The PDK used here is IHP SG13G2 with a modified .lib file: the timing, capacitance and power values were changed, while the .lef, .gds and wire RC files are unchanged. All results below are for the modified .lib, and differ from what the original PDK gives.

File: config.mk
export PLATFORM = ihp-sg13g2
export DESIGN_NAME = fir_ch_sched_flat
export DESIGN_NICKNAME = d
export VERILOG_FILES = /design/src/rtl/fir_ch_sched_if.sv /design/src/rtl/fir_ch_sched.sv /design/src/flat_wrapper.sv
export SDC_FILE = /design/constraint.sdc
export NUM_CORES = 1
export LEC_CHECK = 0
export BUFFER_PORTS_ARGS = -buffer_cell sg13g2_buf_4
export CAP_MARGIN = 10
export CORE_AREA = 18 18 143 146
export DETAILED_ROUTE_END_ITERATION = 8
export DIE_AREA = 0 0 161 164
export GPL_ROUTABILITY_DRIVEN = 1
export LIB_FILES = /design/modified/sg13g2_stdcell_typ_1p20V_25C.lib
export PLACE_DENSITY_LB_ADDON = 0.08
export SLEW_MARGIN = 10
export SYNTH_ARGS = -nofsm -noshare
export SYNTH_HDL_FRONTEND = slang
export SYNTH_SLANG_ARGS = --single-unit
File: constraint.sdc
create_clock -name clk -period 1.1 [get_ports clk]
set_input_delay 0.055 -clock clk [delete_from_list [all_inputs] [get_ports clk]]
set_output_delay 0.055 -clock clk [all_outputs]
set_load 0.1 [all_outputs]
File: src/rtl/fir_ch_sched_if.sv
// Bundles the request/result side and the core-control side of the FIR channel scheduler.
// The scheduler is the slave. The master side drives requests and the core result.
interface fir_ch_sched_if #(
  parameter int NUM_CH = 2,
  parameter int CH_W   = 1
);
  logic [NUM_CH-1:0]    req;
  logic [15:0]          core_out;
  logic                 ovr_clr;
  logic                 sequencing;
  logic [CH_W-1:0]      ch_sel;
  logic                 busy;
  logic [16*NUM_CH-1:0] dout;
  logic [NUM_CH-1:0]    dout_vld;
  logic [NUM_CH-1:0]    overrun;

  modport master (
    output req, core_out, ovr_clr,
    input  sequencing, ch_sel, busy, dout, dout_vld, overrun
  );

  modport slave (
    input  req, core_out, ovr_clr,
    output sequencing, ch_sel, busy, dout, dout_vld, overrun
  );
endinterface

File: src/rtl/fir_ch_sched.sv
// Round-robin scheduler that time-shares one FIR MAC core across NUM_CH channels.
// Each grant opens a NUM_COEFF+1 cycle sequencing window, then waits one drain cycle and captures the result.
module fir_ch_sched #(
  parameter int NUM_COEFF = 1021,
  parameter int NUM_CH    = 2,
  parameter int CH_W      = 1,
  parameter int CNT_W     = 11
) (
  input logic           clk,
  input logic           rst,
  fir_ch_sched_if.slave bus
);

  typedef enum logic [1:0] {IDLE, RUN, DRAIN, CAPT} state_t;

  state_t               state, state_next;
  logic [NUM_CH-1:0]    pending, overrun_q, dout_vld_q;
  logic [NUM_CH-1:0]    grant_mask, overrun_set;
  logic [CH_W-1:0]      rr_ptr, ch_sel_q, grant_ch, idx;
  logic                 grant_vld, sequencing_q;
  logic [CNT_W-1:0]     cnt;
  logic [16*NUM_CH-1:0] dout_q;

  // Scan downward from the farthest offset so the channel nearest rr_ptr wins.
  always_comb begin
    grant_vld = 1'b0;
    grant_ch  = '0;
    idx       = '0;
    for (int i = NUM_CH - 1; i >= 0; i--) begin
      idx = CH_W'((int'(rr_ptr) + i) % NUM_CH);
      if (pending[idx]) begin
        grant_vld = 1'b1;
        grant_ch  = idx;
      end
    end
  end

  assign grant_mask  = (state == IDLE && grant_vld) ? (NUM_CH'(1) << grant_ch) : '0;
  assign overrun_set = bus.req & pending & ~grant_mask;

  always_comb begin
    state_next = state;
    case (state)
      IDLE:    if (grant_vld) state_next = RUN;
      RUN:     if (cnt == CNT_W'(NUM_COEFF)) state_next = DRAIN;
      DRAIN:   state_next = CAPT;
      CAPT:    state_next = IDLE;
      default: state_next = IDLE;
    endcase
  end

  always_ff @(posedge clk) begin
    if (rst) state <= IDLE;
    else     state <= state_next;
  end

  // A request arriving in the same cycle its pending bit is granted re-arms it without an overrun.
  always_ff @(posedge clk) begin
    if (rst) begin
      pending      <= '0;
      overrun_q    <= '0;
      rr_ptr       <= '0;
      ch_sel_q     <= '0;
      cnt          <= '0;
      sequencing_q <= 1'b0;
      dout_q       <= '0;
      dout_vld_q   <= '0;
    end else begin
      pending      <= (pending & ~grant_mask) | bus.req;
      overrun_q    <= (bus.ovr_clr ? '0 : overrun_q) | overrun_set;
      sequencing_q <= (state_next == RUN);
      dout_vld_q   <= '0;
      case (state)
        IDLE: begin
          if (grant_vld) begin
            ch_sel_q <= grant_ch;
            rr_ptr   <= CH_W'((int'(grant_ch) + 1) % NUM_CH);
            cnt      <= '0;
          end
        end
        RUN: begin
          if (cnt != CNT_W'(NUM_COEFF)) cnt <= cnt + CNT_W'(1);
        end
        CAPT: begin
          dout_q[16*ch_sel_q +: 16] <= bus.core_out;
          dout_vld_q                <= NUM_CH'(1) << ch_sel_q;
        end
        default: ;
      endcase
    end
  end

  assign bus.sequencing = sequencing_q;
  assign bus.ch_sel     = ch_sel_q;
  assign bus.busy       = (state != IDLE);
  assign bus.dout       = dout_q;
  assign bus.dout_vld   = dout_vld_q;
  assign bus.overrun    = overrun_q;

endmodule

File: src/flat_wrapper.sv
// flat-port wrapper written by rule: the top's interface ports become plain ports
module fir_ch_sched_flat 
#(
  parameter int NUM_COEFF = 1021,
  parameter int NUM_CH    = 2,
  parameter int CH_W      = 1,
  parameter int CNT_W     = 11
)
  (clk, rst, bus_req, bus_core_out, bus_ovr_clr, bus_sequencing, bus_ch_sel, bus_busy, bus_dout, bus_dout_vld, bus_overrun);
  fir_ch_sched_if #(.NUM_CH(NUM_CH), .CH_W(CH_W)) bus_i ();
  input logic clk;
  input logic rst;
  input wire logic [$bits(bus_i.req)-1:0] bus_req;
  input wire logic [$bits(bus_i.core_out)-1:0] bus_core_out;
  input wire logic [$bits(bus_i.ovr_clr)-1:0] bus_ovr_clr;
  output wire logic [$bits(bus_i.sequencing)-1:0] bus_sequencing;
  output wire logic [$bits(bus_i.ch_sel)-1:0] bus_ch_sel;
  output wire logic [$bits(bus_i.busy)-1:0] bus_busy;
  output wire logic [$bits(bus_i.dout)-1:0] bus_dout;
  output wire logic [$bits(bus_i.dout_vld)-1:0] bus_dout_vld;
  output wire logic [$bits(bus_i.overrun)-1:0] bus_overrun;
  assign bus_i.req = bus_req;
  assign bus_i.core_out = bus_core_out;
  assign bus_i.ovr_clr = bus_ovr_clr;
  assign bus_sequencing = bus_i.sequencing;
  assign bus_ch_sel = bus_i.ch_sel;
  assign bus_busy = bus_i.busy;
  assign bus_dout = bus_i.dout;
  assign bus_dout_vld = bus_i.dout_vld;
  assign bus_overrun = bus_i.overrun;
  fir_ch_sched #(.NUM_COEFF(NUM_COEFF), .NUM_CH(NUM_CH), .CH_W(CH_W), .CNT_W(CNT_W)) u_core (.clk(clk), .rst(rst), .bus(bus_i));
endmodule
File: ihp-sg13g2_excerpts/config.mk
# Excerpt of ihp-sg13g2/config.mk
# The design's config.mk overrides what is set with ?=.
export DONT_USE_CELLS += \
sg13g2_lgcp_1 \
sg13g2_sighold \
sg13g2_slgcp_1 \
sg13g2_dfrbp_2
export CORE_MARGIN ?= 17.5
export PLACE_DENSITY ?= 0.65
export MIN_ROUTING_LAYER    ?= Metal2
export MAX_ROUTING_LAYER    ?= Metal5
File: ihp-sg13g2_excerpts/tech.lef
# Excerpt of ihp-sg13g2/lef/sg13g2_tech.lef
LAYER Metal1
  TYPE ROUTING ;
  DIRECTION HORIZONTAL ;
  PITCH 0.42 ;
  WIDTH 0.16 ;
END Metal1
LAYER Metal2
  TYPE ROUTING ;
  DIRECTION VERTICAL ;
  PITCH 0.48 ;
  WIDTH 0.20 ;
END Metal2
LAYER Metal3
  TYPE ROUTING ;
  DIRECTION HORIZONTAL ;
  PITCH 0.42 ;
  WIDTH 0.20 ;
END Metal3
LAYER Metal4
  TYPE ROUTING ;
  DIRECTION VERTICAL ;
  PITCH 0.48 ;
  WIDTH 0.20 ;
END Metal4
LAYER Metal5
  TYPE ROUTING ;
  DIRECTION HORIZONTAL ;
  PITCH 0.42 ;
  WIDTH 0.20 ;
END Metal5
# Excerpt of ihp-sg13g2/lef/sg13g2_stdcell.lef
SITE CoreSite
  CLASS CORE ;
  SIZE 0.48 BY 3.78 ;
END CoreSite
File: ihp-sg13g2_excerpts/setRC.tcl
# Excerpt of ihp-sg13g2/setRC.tcl
# Resistance in kohm and capacitance in pF, per um of wire. Final timing uses extracted values instead.
set_layer_rc -layer Metal2 -resistance 2.53519E-03 -capacitance 1.69121E-04
set_layer_rc -layer Metal3 -resistance 1.54329E-03 -capacitance 1.82832E-04
set_layer_rc -layer Metal4 -resistance 6.31424E-04 -capacitance 1.66454E-04
set_layer_rc -layer Metal5 -resistance 6.84051E-04 -capacitance 8.57431E-05
set_wire_rc -signal -resistance 2.07259E-03 -capacitance 1.73072E-04
set_wire_rc -clock -resistance 2.48603E-03 -capacitance 1.44812E-04
File: ihp-sg13g2_excerpts/modified/cells.lib
/* modified .lib: these are not the original PDK's values */
/* An excerpt, not the whole library; the values are the modified ones that the flow read. Cells:
   for some kinds of gate, the type with the most total area after synthesis of run 1. Some cells of
   the worst setup path after layout of run 1 are included. Some of that path's arcs have their
   delay table, with only the index points near the path's slews and loads. Where several tables fit
   an arc's edges, the slowest sets its delay; tables that set no delay on this path are left out.
   The other tables are samples, cut to their first index points. Other cells, attributes and tables
   are omitted. */
/* /design/modified/sg13g2_stdcell_typ_1p20V_25C.lib (modified) */
library (sg13g2_stdcell_typ_1p20V_25C) {
  delay_model : table_lookup;
  capacitive_load_unit (1,pf);
  leakage_power_unit : "1pW";
  time_unit : "1ns";
  voltage_unit : "1V";
  input_threshold_pct_fall : 50;
  input_threshold_pct_rise : 50;
  nom_voltage : 1.2;
  output_threshold_pct_fall : 50;
  output_threshold_pct_rise : 50;
  slew_lower_threshold_pct_fall : 20;
  slew_lower_threshold_pct_rise : 20;
  slew_upper_threshold_pct_fall : 80;
  slew_upper_threshold_pct_rise : 80;
  power_lut_template (POWER_7x7ds1) {
    variable_1 : input_transition_time;
    variable_2 : total_output_net_capacitance;
  }
  lu_table_template (TIMING_DELAY_7x7ds1) {
    variable_1 : input_net_transition;
    variable_2 : total_output_net_capacitance;
  }
  power_lut_template (passive_POWER_7x1ds1) {
    variable_1 : input_transition_time;
  }
  cell (sg13g2_a21o_2) {
    area : 14.5152;
    pin (X) {
      direction : "output";
      function : "((A1*A2)+B1)";
      timing () {
        related_pin : "A2";
        timing_sense : positive_unate;
        timing_type : combinational;
        when : "!B1";
        cell_rise (TIMING_DELAY_7x7ds1) {
          index_1 ("0.174, 0.3294");
          index_2 ("0.001, 0.0468, 0.078");
          values ( \
            "0.139241, 0.213029, 0.254244", \
            "0.175262, 0.252069, 0.293037" \
          );
        }
      }
    }
    pin (A1) {
      direction : "input";
      capacitance : 0.00281177;
    }
    pin (A2) {
      direction : "input";
      capacitance : 0.00280561;
    }
    pin (B1) {
      direction : "input";
      capacitance : 0.00266607;
    }
  }
  cell (sg13g2_a21oi_1) {
    area : 9.072;
    cell_leakage_power : 72.1205;
    pin (Y) {
      direction : "output";
      function : "!((A1*A2)+B1)";
      internal_power () {
        related_pin : "B1";
        rise_power (POWER_7x7ds1) {
          index_1 ("0.0186, 0.0966");
          index_2 ("0.001, 0.0234, 0.039");
          values ( \
            "0.00207249, 0.002486, 0.00244785", \
            "0.00201756, 0.00225601, 0.0023004" \
          );
        }
      }
    }
    pin (A1) {
      direction : "input";
      capacitance : 0.0029235;
    }
    pin (A2) {
      direction : "input";
      capacitance : 0.00295801;
    }
    pin (B1) {
      direction : "input";
      capacitance : 0.00279194;
    }
  }
  cell (sg13g2_and4_1) {
    area : 14.5152;
    cell_leakage_power : 78.9927;
    pin (X) {
      direction : "output";
      function : "(A*B*C*D)";
      timing () {
        related_pin : "A";
        timing_sense : positive_unate;
        timing_type : combinational;
        cell_rise (TIMING_DELAY_7x7ds1) {
          index_1 ("0.0186, 0.0966, 0.174");
          index_2 ("0.001, 0.0234");
          values ( \
            "0.0682698, 0.11799", \
            "0.086316, 0.136448", \
            "0.101055, 0.151737" \
          );
        }
      }
    }
    pin (A) {
      direction : "input";
      capacitance : 0.00222758;
    }
    pin (B) {
      direction : "input";
      capacitance : 0.00234604;
    }
    pin (C) {
      direction : "input";
      capacitance : 0.00234172;
    }
    pin (D) {
      direction : "input";
      capacitance : 0.0023492;
    }
  }
  cell (sg13g2_buf_1) {
    area : 7.2576;
    cell_leakage_power : 58.468;
    pin (X) {
      direction : "output";
      function : "A";
    }
    pin (A) {
      direction : "input";
      capacitance : 0.00183335;
    }
  }
  cell (sg13g2_buf_2) {
    area : 9.072;
    pin (X) {
      direction : "output";
      function : "A";
      timing () {
        related_pin : "A";
        timing_sense : positive_unate;
        timing_type : combinational;
        cell_fall (TIMING_DELAY_7x7ds1) {
          index_1 ("0.0186, 0.0966, 0.174");
          index_2 ("0.001, 0.0468");
          values ( \
            "0.0512801, 0.102957", \
            "0.0817561, 0.134525", \
            "0.101793, 0.156162" \
          );
        }
      }
    }
    pin (A) {
      direction : "input";
      capacitance : 0.0021216;
    }
  }
  cell (sg13g2_dfrbpq_1) {
    area : 48.9888;
    cell_leakage_power : 255.258;
    pin (Q) {
      direction : "output";
      function : "IQ";
      timing () {
        related_pin : "CLK";
        timing_sense : non_unate;
        timing_type : rising_edge;
        cell_rise (TIMING_DELAY_7x7ds1) {
          index_1 ("0.0186, 0.0966");
          index_2 ("0.001, 0.0234, 0.039");
          values ( \
            "0.12505, 0.177245, 0.211898", \
            "0.155106, 0.207762, 0.242507" \
          );
        }
      }
    }
    pin (CLK) {
      direction : "input";
      capacitance : 0.00199417;
      internal_power () {
        rise_power (passive_POWER_7x1ds1) {
          index_1 ("0.0186, 0.0966, 0.174");
          values ( \
            "0.00883744, 0.0085284, 0.00854952" \
          );
        }
      }
    }
    pin (D) {
      direction : "input";
      capacitance : 0.00102213;
    }
    pin (RESET_B) {
      direction : "input";
      capacitance : 0.0036624;
    }
    ff (IQ,IQN) {
      clear : "RESET_B'";
      clocked_on : "CLK";
      next_state : "D";
    }
  }
  cell (sg13g2_inv_1) {
    area : 5.4432;
    cell_leakage_power : 25.8313;
    pin (Y) {
      direction : "output";
      function : "!(A)";
      timing () {
        related_pin : "A";
        timing_sense : negative_unate;
        timing_type : combinational;
        cell_rise (TIMING_DELAY_7x7ds1) {
          index_1 ("0.0186, 0.0966, 0.174");
          index_2 ("0.001, 0.0234, 0.039");
          values ( \
            "0.0158348, 0.0653706, 0.0986655", \
            "0.0306717, 0.0980818, 0.132703", \
            "0.0380837, 0.123993, 0.162652" \
          );
        }
      }
    }
    pin (A) {
      direction : "input";
      capacitance : 0.00252336;
    }
  }
  cell (sg13g2_mux2_1) {
    area : 18.144;
    cell_leakage_power : 110.853;
    pin (X) {
      direction : "output";
      function : "(!S*A0)+(S*A1)";
      timing () {
        related_pin : "A0";
        timing_sense : positive_unate;
        timing_type : combinational;
        cell_rise (TIMING_DELAY_7x7ds1) {
          index_1 ("0.0186, 0.0966");
          index_2 ("0.001, 0.0234");
          values ( \
            "0.0443246, 0.0839456", \
            "0.0642493, 0.104057" \
          );
        }
      }
    }
    pin (A0) {
      direction : "input";
      capacitance : 0.00239127;
    }
    pin (A1) {
      direction : "input";
      capacitance : 0.00248076;
    }
    pin (S) {
      direction : "input";
      capacitance : 0.00434327;
    }
  }
  cell (sg13g2_nand2_1) {
    area : 7.2576;
    cell_leakage_power : 43.8726;
    pin (Y) {
      direction : "output";
      function : "!(A*B)";
      internal_power () {
        related_pin : "B";
        rise_power (POWER_7x7ds1) {
          index_1 ("0.0186, 0.0966");
          index_2 ("0.001, 0.0234");
          values ( \
            "0.00159206, 0.00171248", \
            "0.00146756, 0.00160138" \
          );
        }
      }
    }
    pin (A) {
      direction : "input";
      capacitance : 0.00277049;
    }
    pin (B) {
      direction : "input";
      capacitance : 0.002859;
    }
  }
  cell (sg13g2_nand4_1) {
    area : 10.8864;
    pin (Y) {
      direction : "output";
      function : "!(A*B*C*D)";
      timing () {
        related_pin : "C";
        timing_sense : negative_unate;
        timing_type : combinational;
        cell_fall (TIMING_DELAY_7x7ds1) {
          index_1 ("0.0186, 0.0966");
          index_2 ("0.001, 0.0234, 0.039");
          values ( \
            "0.0681031, 0.221118, 0.326474", \
            "0.0901624, 0.246908, 0.352622" \
          );
        }
      }
    }
    pin (A) {
      direction : "input";
      capacitance : 0.00275619;
    }
    pin (B) {
      direction : "input";
      capacitance : 0.00288993;
    }
    pin (C) {
      direction : "input";
      capacitance : 0.00290791;
    }
    pin (D) {
      direction : "input";
      capacitance : 0.00287937;
    }
  }
  cell (sg13g2_nor2_1) {
    area : 7.2576;
    cell_leakage_power : 59.7049;
    pin (Y) {
      direction : "output";
      function : "!(A+B)";
    }
    pin (A) {
      direction : "input";
      capacitance : 0.00316231;
    }
    pin (B) {
      direction : "input";
      capacitance : 0.00303582;
    }
  }
  cell (sg13g2_nor4_2) {
    area : 21.7728;
    pin (Y) {
      direction : "output";
      function : "!(A+B+C+D)";
      timing () {
        related_pin : "A";
        timing_sense : negative_unate;
        timing_type : combinational;
        cell_rise (TIMING_DELAY_7x7ds1) {
          index_1 ("0.0186, 0.0966");
          index_2 ("0.001, 0.0468");
          values ( \
            "0.082291, 0.285724", \
            "0.101128, 0.304969" \
          );
        }
      }
    }
    pin (A) {
      direction : "input";
      capacitance : 0.00598924;
    }
    pin (B) {
      direction : "input";
      capacitance : 0.00594585;
    }
    pin (C) {
      direction : "input";
      capacitance : 0.00589894;
    }
    pin (D) {
      direction : "input";
      capacitance : 0.00575533;
    }
  }
  cell (sg13g2_o21ai_1) {
    area : 9.072;
    cell_leakage_power : 53.1888;
    pin (Y) {
      direction : "output";
      function : "!((A1+A2)*B1)";
      timing () {
        related_pin : "A1";
        timing_sense : negative_unate;
        timing_type : combinational;
        cell_rise (TIMING_DELAY_7x7ds1) {
          index_1 ("0.0186, 0.0966");
          index_2 ("0.001, 0.0234, 0.039");
          values ( \
            "0.0534732, 0.178902, 0.264787", \
            "0.0762786, 0.204826, 0.290938" \
          );
        }
      }
    }
    pin (A1) {
      direction : "input";
      capacitance : 0.00316926;
    }
    pin (A2) {
      direction : "input";
      capacitance : 0.00314016;
    }
    pin (B1) {
      direction : "input";
      capacitance : 0.00301705;
    }
  }
  cell (sg13g2_or2_2) {
    area : 10.8864;
    cell_leakage_power : 126.089;
    pin (X) {
      direction : "output";
      function : "(A+B)";
    }
    pin (A) {
      direction : "input";
      capacitance : 0.00184207;
    }
    pin (B) {
      direction : "input";
      capacitance : 0.00171272;
    }
  }
  cell (sg13g2_or3_2) {
    area : 14.5152;
    pin (X) {
      direction : "output";
      function : "(A+B+C)";
      timing () {
        related_pin : "B";
        timing_sense : positive_unate;
        timing_type : combinational;
        cell_rise (TIMING_DELAY_7x7ds1) {
          index_1 ("0.0186, 0.0966, 0.174");
          index_2 ("0.001, 0.0468");
          values ( \
            "0.0666172, 0.134142", \
            "0.106133, 0.174486", \
            "0.133675, 0.204169" \
          );
        }
      }
    }
    pin (A) {
      direction : "input";
      capacitance : 0.00193927;
    }
    pin (B) {
      direction : "input";
      capacitance : 0.00189116;
    }
    pin (C) {
      direction : "input";
      capacitance : 0.00179753;
    }
  }
  cell (sg13g2_tiehi) {
    area : 7.2576;
    cell_leakage_power : 22.0651;
    pin (L_HI) {
      direction : "output";
      function : "1";
    }
  }
  cell (sg13g2_xnor2_1) {
    area : 14.5152;
    cell_leakage_power : 103.227;
    pin (Y) {
      direction : "output";
      function : "!(A^B)";
      timing () {
        related_pin : "A";
        timing_sense : non_unate;
        timing_type : combinational;
        cell_rise (TIMING_DELAY_7x7ds1) {
          index_1 ("0.0186, 0.0966, 0.174");
          index_2 ("0.001, 0.0234");
          values ( \
            "0.0293739, 0.100664", \
            "0.0442464, 0.118035", \
            "0.0534855, 0.133038" \
          );
        }
      }
    }
    pin (A) {
      direction : "input";
      capacitance : 0.00432878;
    }
    pin (B) {
      direction : "input";
      capacitance : 0.003918;
    }
  }
}
(results with the modified .lib)
Yosys cells after proc, flatten, opt, wreduce, memory -nomap -nowiden:

Cells that the tools add are included.

* flip-flop bits (word level): 54
* latch bits: 0
* RAM bits: 0
* ROM bits: 0
* input bits: 21
* output and inout bits: 39
* word-level logic and storage cells: 58
* memories kept: 0

* $add $sub $neg: 4
* multipliers: 0
* divide/modulo/power cells: 0
* $lt $le $gt $ge: 2
* eq/ne operators: 8
* shifts and indexed selects: 4
* multiplexer cells: 17
* bitwise operators: 7
* reductions and logical operators: 7

Operators with widths (number)
* $neg A5 Y34: 1
* $shift A16 B34 Y32 const A: 1
* $shiftx A16 B34 Y32: 1
* $bwmux W32: 1
* $mux W11: 2
* $pmux W11 S2: 1
* $add A11 B1 Y11 const B: 1
* $eq A11 B10 Y1 const B: 1
* $ne A11 B10 Y1 const B: 1
* $mux W1: 8
* $mux W2: 4
* $pmux W2 S4: 1
* $and A2 B2 Y2: 3
* $eq A2 B1 Y1 const B: 2
* $eq A2 B2 Y1 const B: 2
* $lt A1 B2 Y1 const B: 2
* $ne A2 B1 Y1 const B: 2
* $or A2 B2 Y2: 2
* $reduce_bool A2 Y1: 2
* $shl A1 B1 Y2 const A: 2
* $reduce_and A3 Y1: 1
* $add A1 B1 Y1 const B: 2
* $logic_not A2 Y1: 1
* $not A2 Y2: 1
* other kinds (4): 4

Logic depth before layout (Yosys ltp):

Gate-level depths: netlist of run 1.

* word-level depth: 10
* depth in mapped cells: 7
* mapped depth without buffers: 5

Worst setup path after synthesis of run 1:

OpenSTA, ideal clock, no wires.

* kind: register -> register
* start: reg u_core.ch_sel_q, in the netlist u_core.bus.ch_sel
* end: reg u_core.dout_q[3], in the netlist u_core.bus.dout[3]
* setup time: 99 ps
* arrival time: 883 ps
* data required time: 1001 ps
* setup slack: 118 ps
* stages on the path, launching flop included: 6
* path buffers: 2
* period minus slack after synthesis: 982 ps
* path through: dfrbpq_1 > or2_1 > buf_1 > buf_1 > nand2_1 > a21oi_1

* word-level cells in the longest chain between the ends: 3
* elaborated cells on any way between the ends: 4
* classes of those cells: 1 x add/sub; 2 x shift; 1 x mux

Ends and longest elaborated chain
* from (decl): RTL line fir_ch_sched.sv:19 `logic [CH_W-1:0] rr_ptr, ch_sel_q, grant_ch, idx;`
* from (signal assigned): RTL line fir_ch_sched.sv:76 `ch_sel_q <= grant_ch;`
* $neg A5 Y34 *: RTL line fir_ch_sched.sv:85 `dout_q[16*ch_sel_q +: 16] <= bus.core_out;`
* $shiftx A16 B34 Y32 / $shift A16 B34 Y32 (equally long branches): RTL line fir_ch_sched.sv:85
* $bwmux W32 *: RTL line fir_ch_sched.sv:85
* to (signal, indexed assignment): RTL line fir_ch_sched.sv:85
* to (decl): RTL line fir_ch_sched.sv:22 `logic [16*NUM_CH-1:0] dout_q;`

Mark *: on every way between the ends. The rest lies on a longest branch, timed or not.
A chain may end at the register's enable or synchronous reset.

Final worst setup path of run 1:

* start: reg u_core.cnt[2]
* end: reg u_core.cnt[10]

* word-level cells in the longest chain between the ends: 3
* elaborated cells on any way between the ends: 6
* classes of those cells: 1 x add/sub; 2 x eq/ne; 2 x mux; 1 x reduce/logical

Ends and longest elaborated chain
* from (decl): RTL line fir_ch_sched.sv:21 `logic [CNT_W-1:0] cnt;`
* from (signal assigned): RTL line fir_ch_sched.sv:82 `if (cnt != CNT_W'(NUM_COEFF)) cnt <= cnt + CNT_W'(1);`
* $add A11 B1 Y11 / $ne A11 B10 Y1 (equally long branches): RTL line fir_ch_sched.sv:82
* $mux W11 / $ne A2 B1 Y1 (equally long branches)
* $pmux W11 S2 / $reduce_and A3 Y1 (equally long branches)

Parallel ways exist; a longest one is shown, timed or not. The select of a mux whose other input is x is not followed.

Cells and area after synthesis of run 1, for the excerpt's cell types:

Cells by type
* dfrbpq_1: number 54, area 2645.4 µm²
* nand2_1: number 75, area 544.3 µm²
* a21oi_1: number 46, area 417.3 µm²
* nor2_1: number 17, area 123.4 µm²
* buf_1: number 13, area 94.3 µm²
* o21ai_1: number 6, area 54.4 µm²
* inv_1: number 6, area 32.7 µm²
* nand4_1: number 2, area 21.8 µm²
* nor4_2: number 1, area 21.8 µm²
* or2_2: number 2, area 21.8 µm²
* mux2_1: number 1, area 18.1 µm²
* a21o_2: number 1, area 14.5 µm²
* and4_1: number 1, area 14.5 µm²
* or3_2: number 1, area 14.5 µm²
* xnor2_1: number 1, area 14.5 µm²
* buf_2: number 1, area 9.1 µm²
* tiehi: number 1, area 7.3 µm²
* other types (14): number 34, area 362.8 µm²
* total: number 263, area 4432.5 µm²

Worst setup path after layout of run 1, arc by arc:

Extracted parasitics: loads include the wires, and delays are computed at the effective capacitance, not at the whole load.

* kind: register -> register
* clock arrival at the launching flip-flop: 0.1807 ns

Arcs
* dfrbpq_1: pins CLK->Q, edges rise->rise, input wire delay 0.0000 ns, slew at the input 0.0392 ns, fanout 4, load 0.0163 pF, arc delay 0.1687 ns
* nand4_1: pins C->Y, edges rise->fall, input wire delay 0.0001 ns, slew at the input 0.0594 ns, fanout 1, load 0.0027 pF, arc delay 0.0917 ns
* buf_2: pins A->X, edges fall->fall, input wire delay 0.0000 ns, slew at the input 0.0629 ns, fanout 3, load 0.0183 pF, arc delay 0.0882 ns
* nor4_2: pins A->Y, edges fall->rise, input wire delay 0.0003 ns, slew at the input 0.0343 ns, fanout 5, load 0.0219 pF, arc delay 0.1790 ns
* a21o_2: pins A2->X, edges rise->rise, input wire delay 0.0002 ns, slew at the input 0.1745 ns, fanout 8, load 0.0360 pF, arc delay 0.1954 ns
* or3_2: pins B->X, edges rise->rise, input wire delay 0.0005 ns, slew at the input 0.0830 ns, fanout 1, load 0.0065 pF, arc delay 0.1074 ns
* a21oi_2: pins A2->Y, edges rise->fall, input wire delay 0.0000 ns, slew at the input 0.0277 ns, fanout 1, load 0.0015 pF, arc delay 0.0419 ns

* arrival time: 1.0543 ns
* data required time: 1.1860 ns
* setup slack: 0.1316 ns

(results with the modified .lib)
==> impl_metrics.json, run 1 <==
{
  "outcome": "finished, final reports clean",
  "cp.required_ps": 1190,
  "htree_levels": 3,
  "via_per_inst": 4.98,
  "final_cell_mix": "nand2_1 (75), buf_4 (68), dfrbpq_1 (54), tiehi (54), a21oi_1 (45)",
  "clkTransAtPathRegs_ps": 40,
  "final_nets": 420,
  "hold_path.class": "in -> reg",
  "crit_path_start": "u_core.cnt[2]",
  "crit_type": "reg -> reg",
  "cap_violations": 0,
  "grt_pass1_wl_um": 13600,
  "peakVddDrop_mv": 7.96,
  "r2r_end": "u_core.cnt[10]",
  "clk_path_buf_depth": 2,
  "cts_buffers": 9,
  "fp.dieW_um": 161,
  "synthDistinctLibCells": 31,
  "worstSetupEndpointType": "flop",
  "relSlewSlack_pct": 91.0,
  "place.gp.congestion": 0.501,
  "r2r_start": "u_core.cnt[2]",
  "slew_viol_final": 0,
  "skew_ps": 3.48,
  "hold_violations": 0,
  "syn-instance-count": 263,
  "p_leak_uw": 0.245,
  "finalCoreUtilization_pct": 38.6,
  "cp.arrival_ps": 1050,
  "yosysSeqAreaShare_pct": 59.7,
  "drive_above_1_share_pct": 20.1,
  "design_area_mm2": 0.00599,
  "grt_max_degree": 9,
  "drcViolationCount": 0,
  "hp-start": "bus_core_out[11]",
  "setup_slack_ps": 132,
  "avgSynthCellArea_um2": 16.9,
  "ff2ff_path_depth": 6,
  "globalRouteOverflowTotal": 0,
  "reg2reg_setup_slack_ps": 130,
  "routed_wl_um": 8550,
  "crit_end": "u_core.cnt[10]",
  "portBuffers": 59,
  "ys.flop_type": "dfrbpq_1",
  "rsz0062_at_grt": "no",
  "groute.usage.overall_pct": 4.66,
  "rows": 33,
  "critPathLaunchType": "flop",
  "clock_latency_ps": 180,
  "area_delta_synth_final_pct": 35.1,
  "period_needed_ps": 968,
  "antenna_left": 0,
  "antenna_cells": 0,
  "core_mm2": 0.0155,
  "fmax_mhz": 1030,
  "tns_ps": 0,
  "syn-cell-area_mm2": 0.00443,
  "cts_root_buf": "buf_4",
  "die_h_um": 164,
  "yosysWarnings": 1,
  "crit_fanout": 8,
  "grt_pass1_vias": 2086,
  "drv_fanout": 0,
  "setup-violations-final": 0,
  "clock_sinks": 54,
  "wl_per_cell_um": 21.4,
  "fp.dieArea_mm2": 0.0264,
  "antenna_found_initial": 0,
  "ys_ff_latch": 54,
  "start_util_pct": 28.6,
  "drt_iter0_drc": 76,
  "ios": 60,
  "post-place-ws_ps": 94.2,
  "vias": 1988,
  "postPlaceCellArea_mm2": 0.00568,
  "dp_hpwl_um": 6780,
  "fin_crit_sh_pct": 88.0,
  "tightest_slew_ps": 225,
  "p_per_area_mw_per_mm2": 487,
  "final_common_cell": "nand2_1",
  "drt_pass1_iterations": 4,
  "taps": 0,
  "tritoncts": "done"
}
==> report_power, final <==
group          switching [uW]  internal, uW
logic                     128          61.5
registers                16.3          2140
clock network             351           212
total                     496          2420
==> how the worst min path moves through the flow <==
stage          slack [ps]  depth (start not counted)             endpoint
6_report               20                          3  u_core.bus.dout[11]
5_1_grt               0.3                          3  u_core.bus.dout[18]
4_1_cts                 1                          3    u_core.pending[0]
3_5_place_dp          180                          2    u_core.pending[1]
3_3_place_gp          180                          2    u_core.pending[0]
2_1_floorplan         130                          2    u_core.pending[0]
==> flip-flops by register name (all words and copies together), names as in the netlist <==
signal                 count
u_core.bus.ch_sel          1
u_core.bus.dout           32
u_core.bus.dout_vld        2
u_core.bus.overrun         2
u_core.bus.sequencing      1
u_core.cnt                11
u_core.pending             2
u_core.rr_ptr              1
u_core.state               2
==> final cells by class <==
class / instances / area [um^2]
repair buffers: 87 / 1140
flip-flops and latches: 54 / 2650
tie cells: 54 / 392
fillers: 1029 / 9520
inverters: 6 / 32.7
clock buffers: 11 / 149
multi-input cells: 187 / 1630
==> synthesized netlist by cell type, drive strengths merged, types with 2 or more instances <==
cell	number	share of area [%]
nand3	5	1.0
dfrbpq	54	60
a22oi	2	0.49
a21oi	47	9.7
nor2	17	2.8
nand3b	3	0.86
nand2b	8	1.6
a21o	2	0.61
nor3	6	1.4
nand4	2	0.49
nand2	75	12
nor2b	2	0.41
o21ai	6	1.2
buf	15	2.9
inv	6	0.74
or2	4	0.90
==> per-stage QoR <==
stage | cells | power (uW) | hold slack (ps)
2_1_floorplan | 316 | 2300 | 131
3_3_place_gp | 378 | 2360 | 184
3_5_place_dp | 378 | 2360 | 184
4_1_cts | 390 | 2950 | 1.31
5_1_grt | 399 | 3060 | 0.329
6_report | 399 | 2910 | 17.0
==> cells by family (layout without fill, tap and decap cells) <==
logic type	Yosys count	in the layout	synth area share (%)
buf+inv	21	104	3.60
flops	54	54	59.7
simple gates	127	127	23.4
compound gates	57	57	12.1
xor+xnor	2	2	0.655
mux	1	1	0.409
other cells	1	54	0.164
==> layer usage <==
metal,up-vias,global-route usage (%),wire [um]
Metal1,1135,-,-
Metal2,849,11.1,4590
Metal3,4,7.90,3940
Metal4,0,0,6
Metal5,-,0,0
==> worst max-delay path: stages (launching register included) <==
cell and delay [ps]:
dfrbpq_1 170, nand4_1 90, buf_2 90, nor4_2 180, a21o_2 200, or3_2 110
a21oi_2 40
==> repair_timing <==
item,4_1_cts,5_1_grt
endpoints found under the hold margin,5,10
endpoints found under the setup margin,0,5
hold buffers,1,8
setup buffers,0,1
resized for setup,0,1
No activity file was read; power rests on OpenSTA's default activity.
==> run 2, diff against run 1 <==
--- a/config.mk
+++ b/config.mk
@@ -11,8 +11,9 @@
 export DETAILED_ROUTE_END_ITERATION = 8
 export DIE_AREA = 0 0 161 164
 export GPL_ROUTABILITY_DRIVEN = 1
+export GPL_TIMING_DRIVEN = 0
 export LIB_FILES = /design/modified/sg13g2_stdcell_typ_1p20V_25C.lib
-export PLACE_DENSITY_LB_ADDON = 0.08
+export PLACE_DENSITY = 0.56
 export SLEW_MARGIN = 10
 export SYNTH_ARGS = -nofsm -noshare
 export SYNTH_HDL_FRONTEND = slang
(results with the modified .lib)
==> run 2 against run 1 <==
  * Clock-buffer cell count is the same
  * Clock power is 1% higher
  * First-iteration DRC count is 5.3% higher
  * Global-route usage increased by 0.39 points
  * Combinational power grew 11%
  * Register-to-register slack got worse by 30 ps
  * Highest routed layer unchanged
==> impl_metrics.json, run 2 (synthesized netlist as in run 1, its figures left out) <==
{
  "cap_violations": 0,
  "drt_iter0_drc": 80,
  "slew_viol_final": 0,
  "outcome": "finished, final reports clean",
  "fmax_mhz": 1000,
  "slowest_delay_ps": 140,
  "rows": 33,
  "drv_fanout": 0,
  "htree_levels": 3,
  "wl_per_cell_um": 23.4,
  "skew_ps": 4.87,
  "finalCoreUtilization_pct": 39.4,
  "critPathLaunchType": "flop",
  "use_metal2_pct": 12.1,
  "top_usage_layer": "Metal2",
  "tightest_slew_ps": 218,
  "crit_chain": "buf_2 -> buf_1 -> nand2_1 -> nor2_2 -> buf_1 -> buf_2 -> nand2_1 -> a21oi_1",
  "p_per_area_mw_per_mm2": 481,
  "gr-usage-metal4_pct": 0,
  "dp_hpwl_um": 7460,
  "fp.dieArea_mm2": 0.0264,
  "grtUsagemetal3_pct": 8.53,
  "cts_root_buf": "buf_4",
  "start_util_pct": 28.6,
  "hold_path.class": "in -> reg",
  "groute.usage.overall_pct": 5.05,
  "ios": 60,
  "die_h_um": 164,
  "clk_path_buf_depth": 2,
  "antenna_cells": 0,
  "taps": 0,
  "final_nets": 431,
  "hold_violations": 0,
  "setup-violations-final": 0,
  "fp.dieW_um": 161,
  "largest_reg_flops": 32,
  "crit_type": "reg -> reg",
  "clock_latency_ps": 180,
  "globalRouteOverflowTotal": 0,
  "p_leak_uw": 0.247,
  "postPlaceCellArea_mm2": 0.00575,
  "grt_pass1_wl_um": 14500,
  "grt_max_degree": 9,
  "drt_pass1_iterations": 4,
  "peakVddDrop_mv": 5.19,
  "grt_pass1_vias": 2188,
  "worstSetupEndpointType": "flop",
  "drcViolationCount": 0,
  "routed_wl_um": 9580,
  "drive_above_1_share_pct": 21.2,
  "period_needed_ps": 998,
  "core_mm2": 0.0155,
  "antenna_left": 0,
  "rsz0062_at_grt": "no",
  "via_per_inst": 5.11,
  "final_cell_mix": "nand2_1 (75), buf_4 (68), dfrbpq_1 (54), tiehi (54), a21oi_1 (46)",
  "vias": 2094,
  "crit_slowest_cell": "dfrbpq_1",
  "crit_fanout": 8,
  "fin_crit_sh_pct": 90.7,
  "cts_buffers": 9,
  "antenna_found_initial": 0,
  "cp.required_ps": 1180,
  "tritoncts": "done",
  "portBuffers": 59,
  "area_delta_synth_final_pct": 37.9,
  "cp.arrival_ps": 1080,
  "clkTransAtPathRegs_ps": 40,
  "place.gp.congestion": 0.517,
  "design_area_mm2": 0.00611,
  "relSlewSlack_pct": 91.3,
  "final_common_cell": "nand2_1",
  "clock_sinks": 54
}
-- run 2: repair_timing --
item                                   CTS  global route
setup endpoints to repair                8            18
resized for setup                        2             5
setup buffers                            0             3
hold buffers                             1            10
endpoints found under the hold margin    1            14
pin swaps                                0             1
-- run 2: critical path: cells and delay by family (launching register included) --
kind                   cells  cell delay (ps)
AO/OA/AOI/OAI              1               60
buffers and inverters      4              420
flip-flops                 1              140
AND/OR/NAND/NOR            3              270
-- run 2: report_power, final --
group	switching (uW)	internal, uW
clock	357	212
combinational	140	70.2
sequential	14.6	2140
-- run 2: area by class of cell --
class | count | area [um^2]
multi-input cells | 187 | 1630
flip-flops and latches | 54 | 2650
fillers | 970 | 9390
inverters | 6 | 32.7
repair buffers | 84 | 1150
plain buffers | 14 | 120
clock buffers | 11 | 149
tie cells | 54 | 392
-- run 2: worst paths after layout --
check / start / end / slack [ps] / cells after the start
worst max register to register: u_core.state[0] / u_core.bus.dout[3] / 100 / 8
worst min register to register: u_core.bus.dout[29] / u_core.bus.dout[29] / 240 / 2
worst max-delay path: u_core.state[0] / u_core.bus.dout[3] / 100 / 8
worst min-delay path: bus_core_out[0] / u_core.bus.dout[0] / 10 / 3
-- run 2: per-stage QoR --
step           TNS, ps  cells  setup WS (ps)  power (uW)  hold WS [ps]
2_1_floorplan        0    316            118        2300           131
3_3_place_gp         0    375            103        2370           189
3_5_place_dp      -286    386          -48.6        2380           193
4_1_cts              0    398           28.8        2960          1.58
5_1_grt              0    410           3.22        3070          1.44
6_report             0    410            102        2940          13.9
-- run 2: metal layers --
layer	vias up	wire length, um
Metal1	1154	-
Metal2	929	5100
Metal3	11	4440
Metal4	0	43
Metal5	-	0
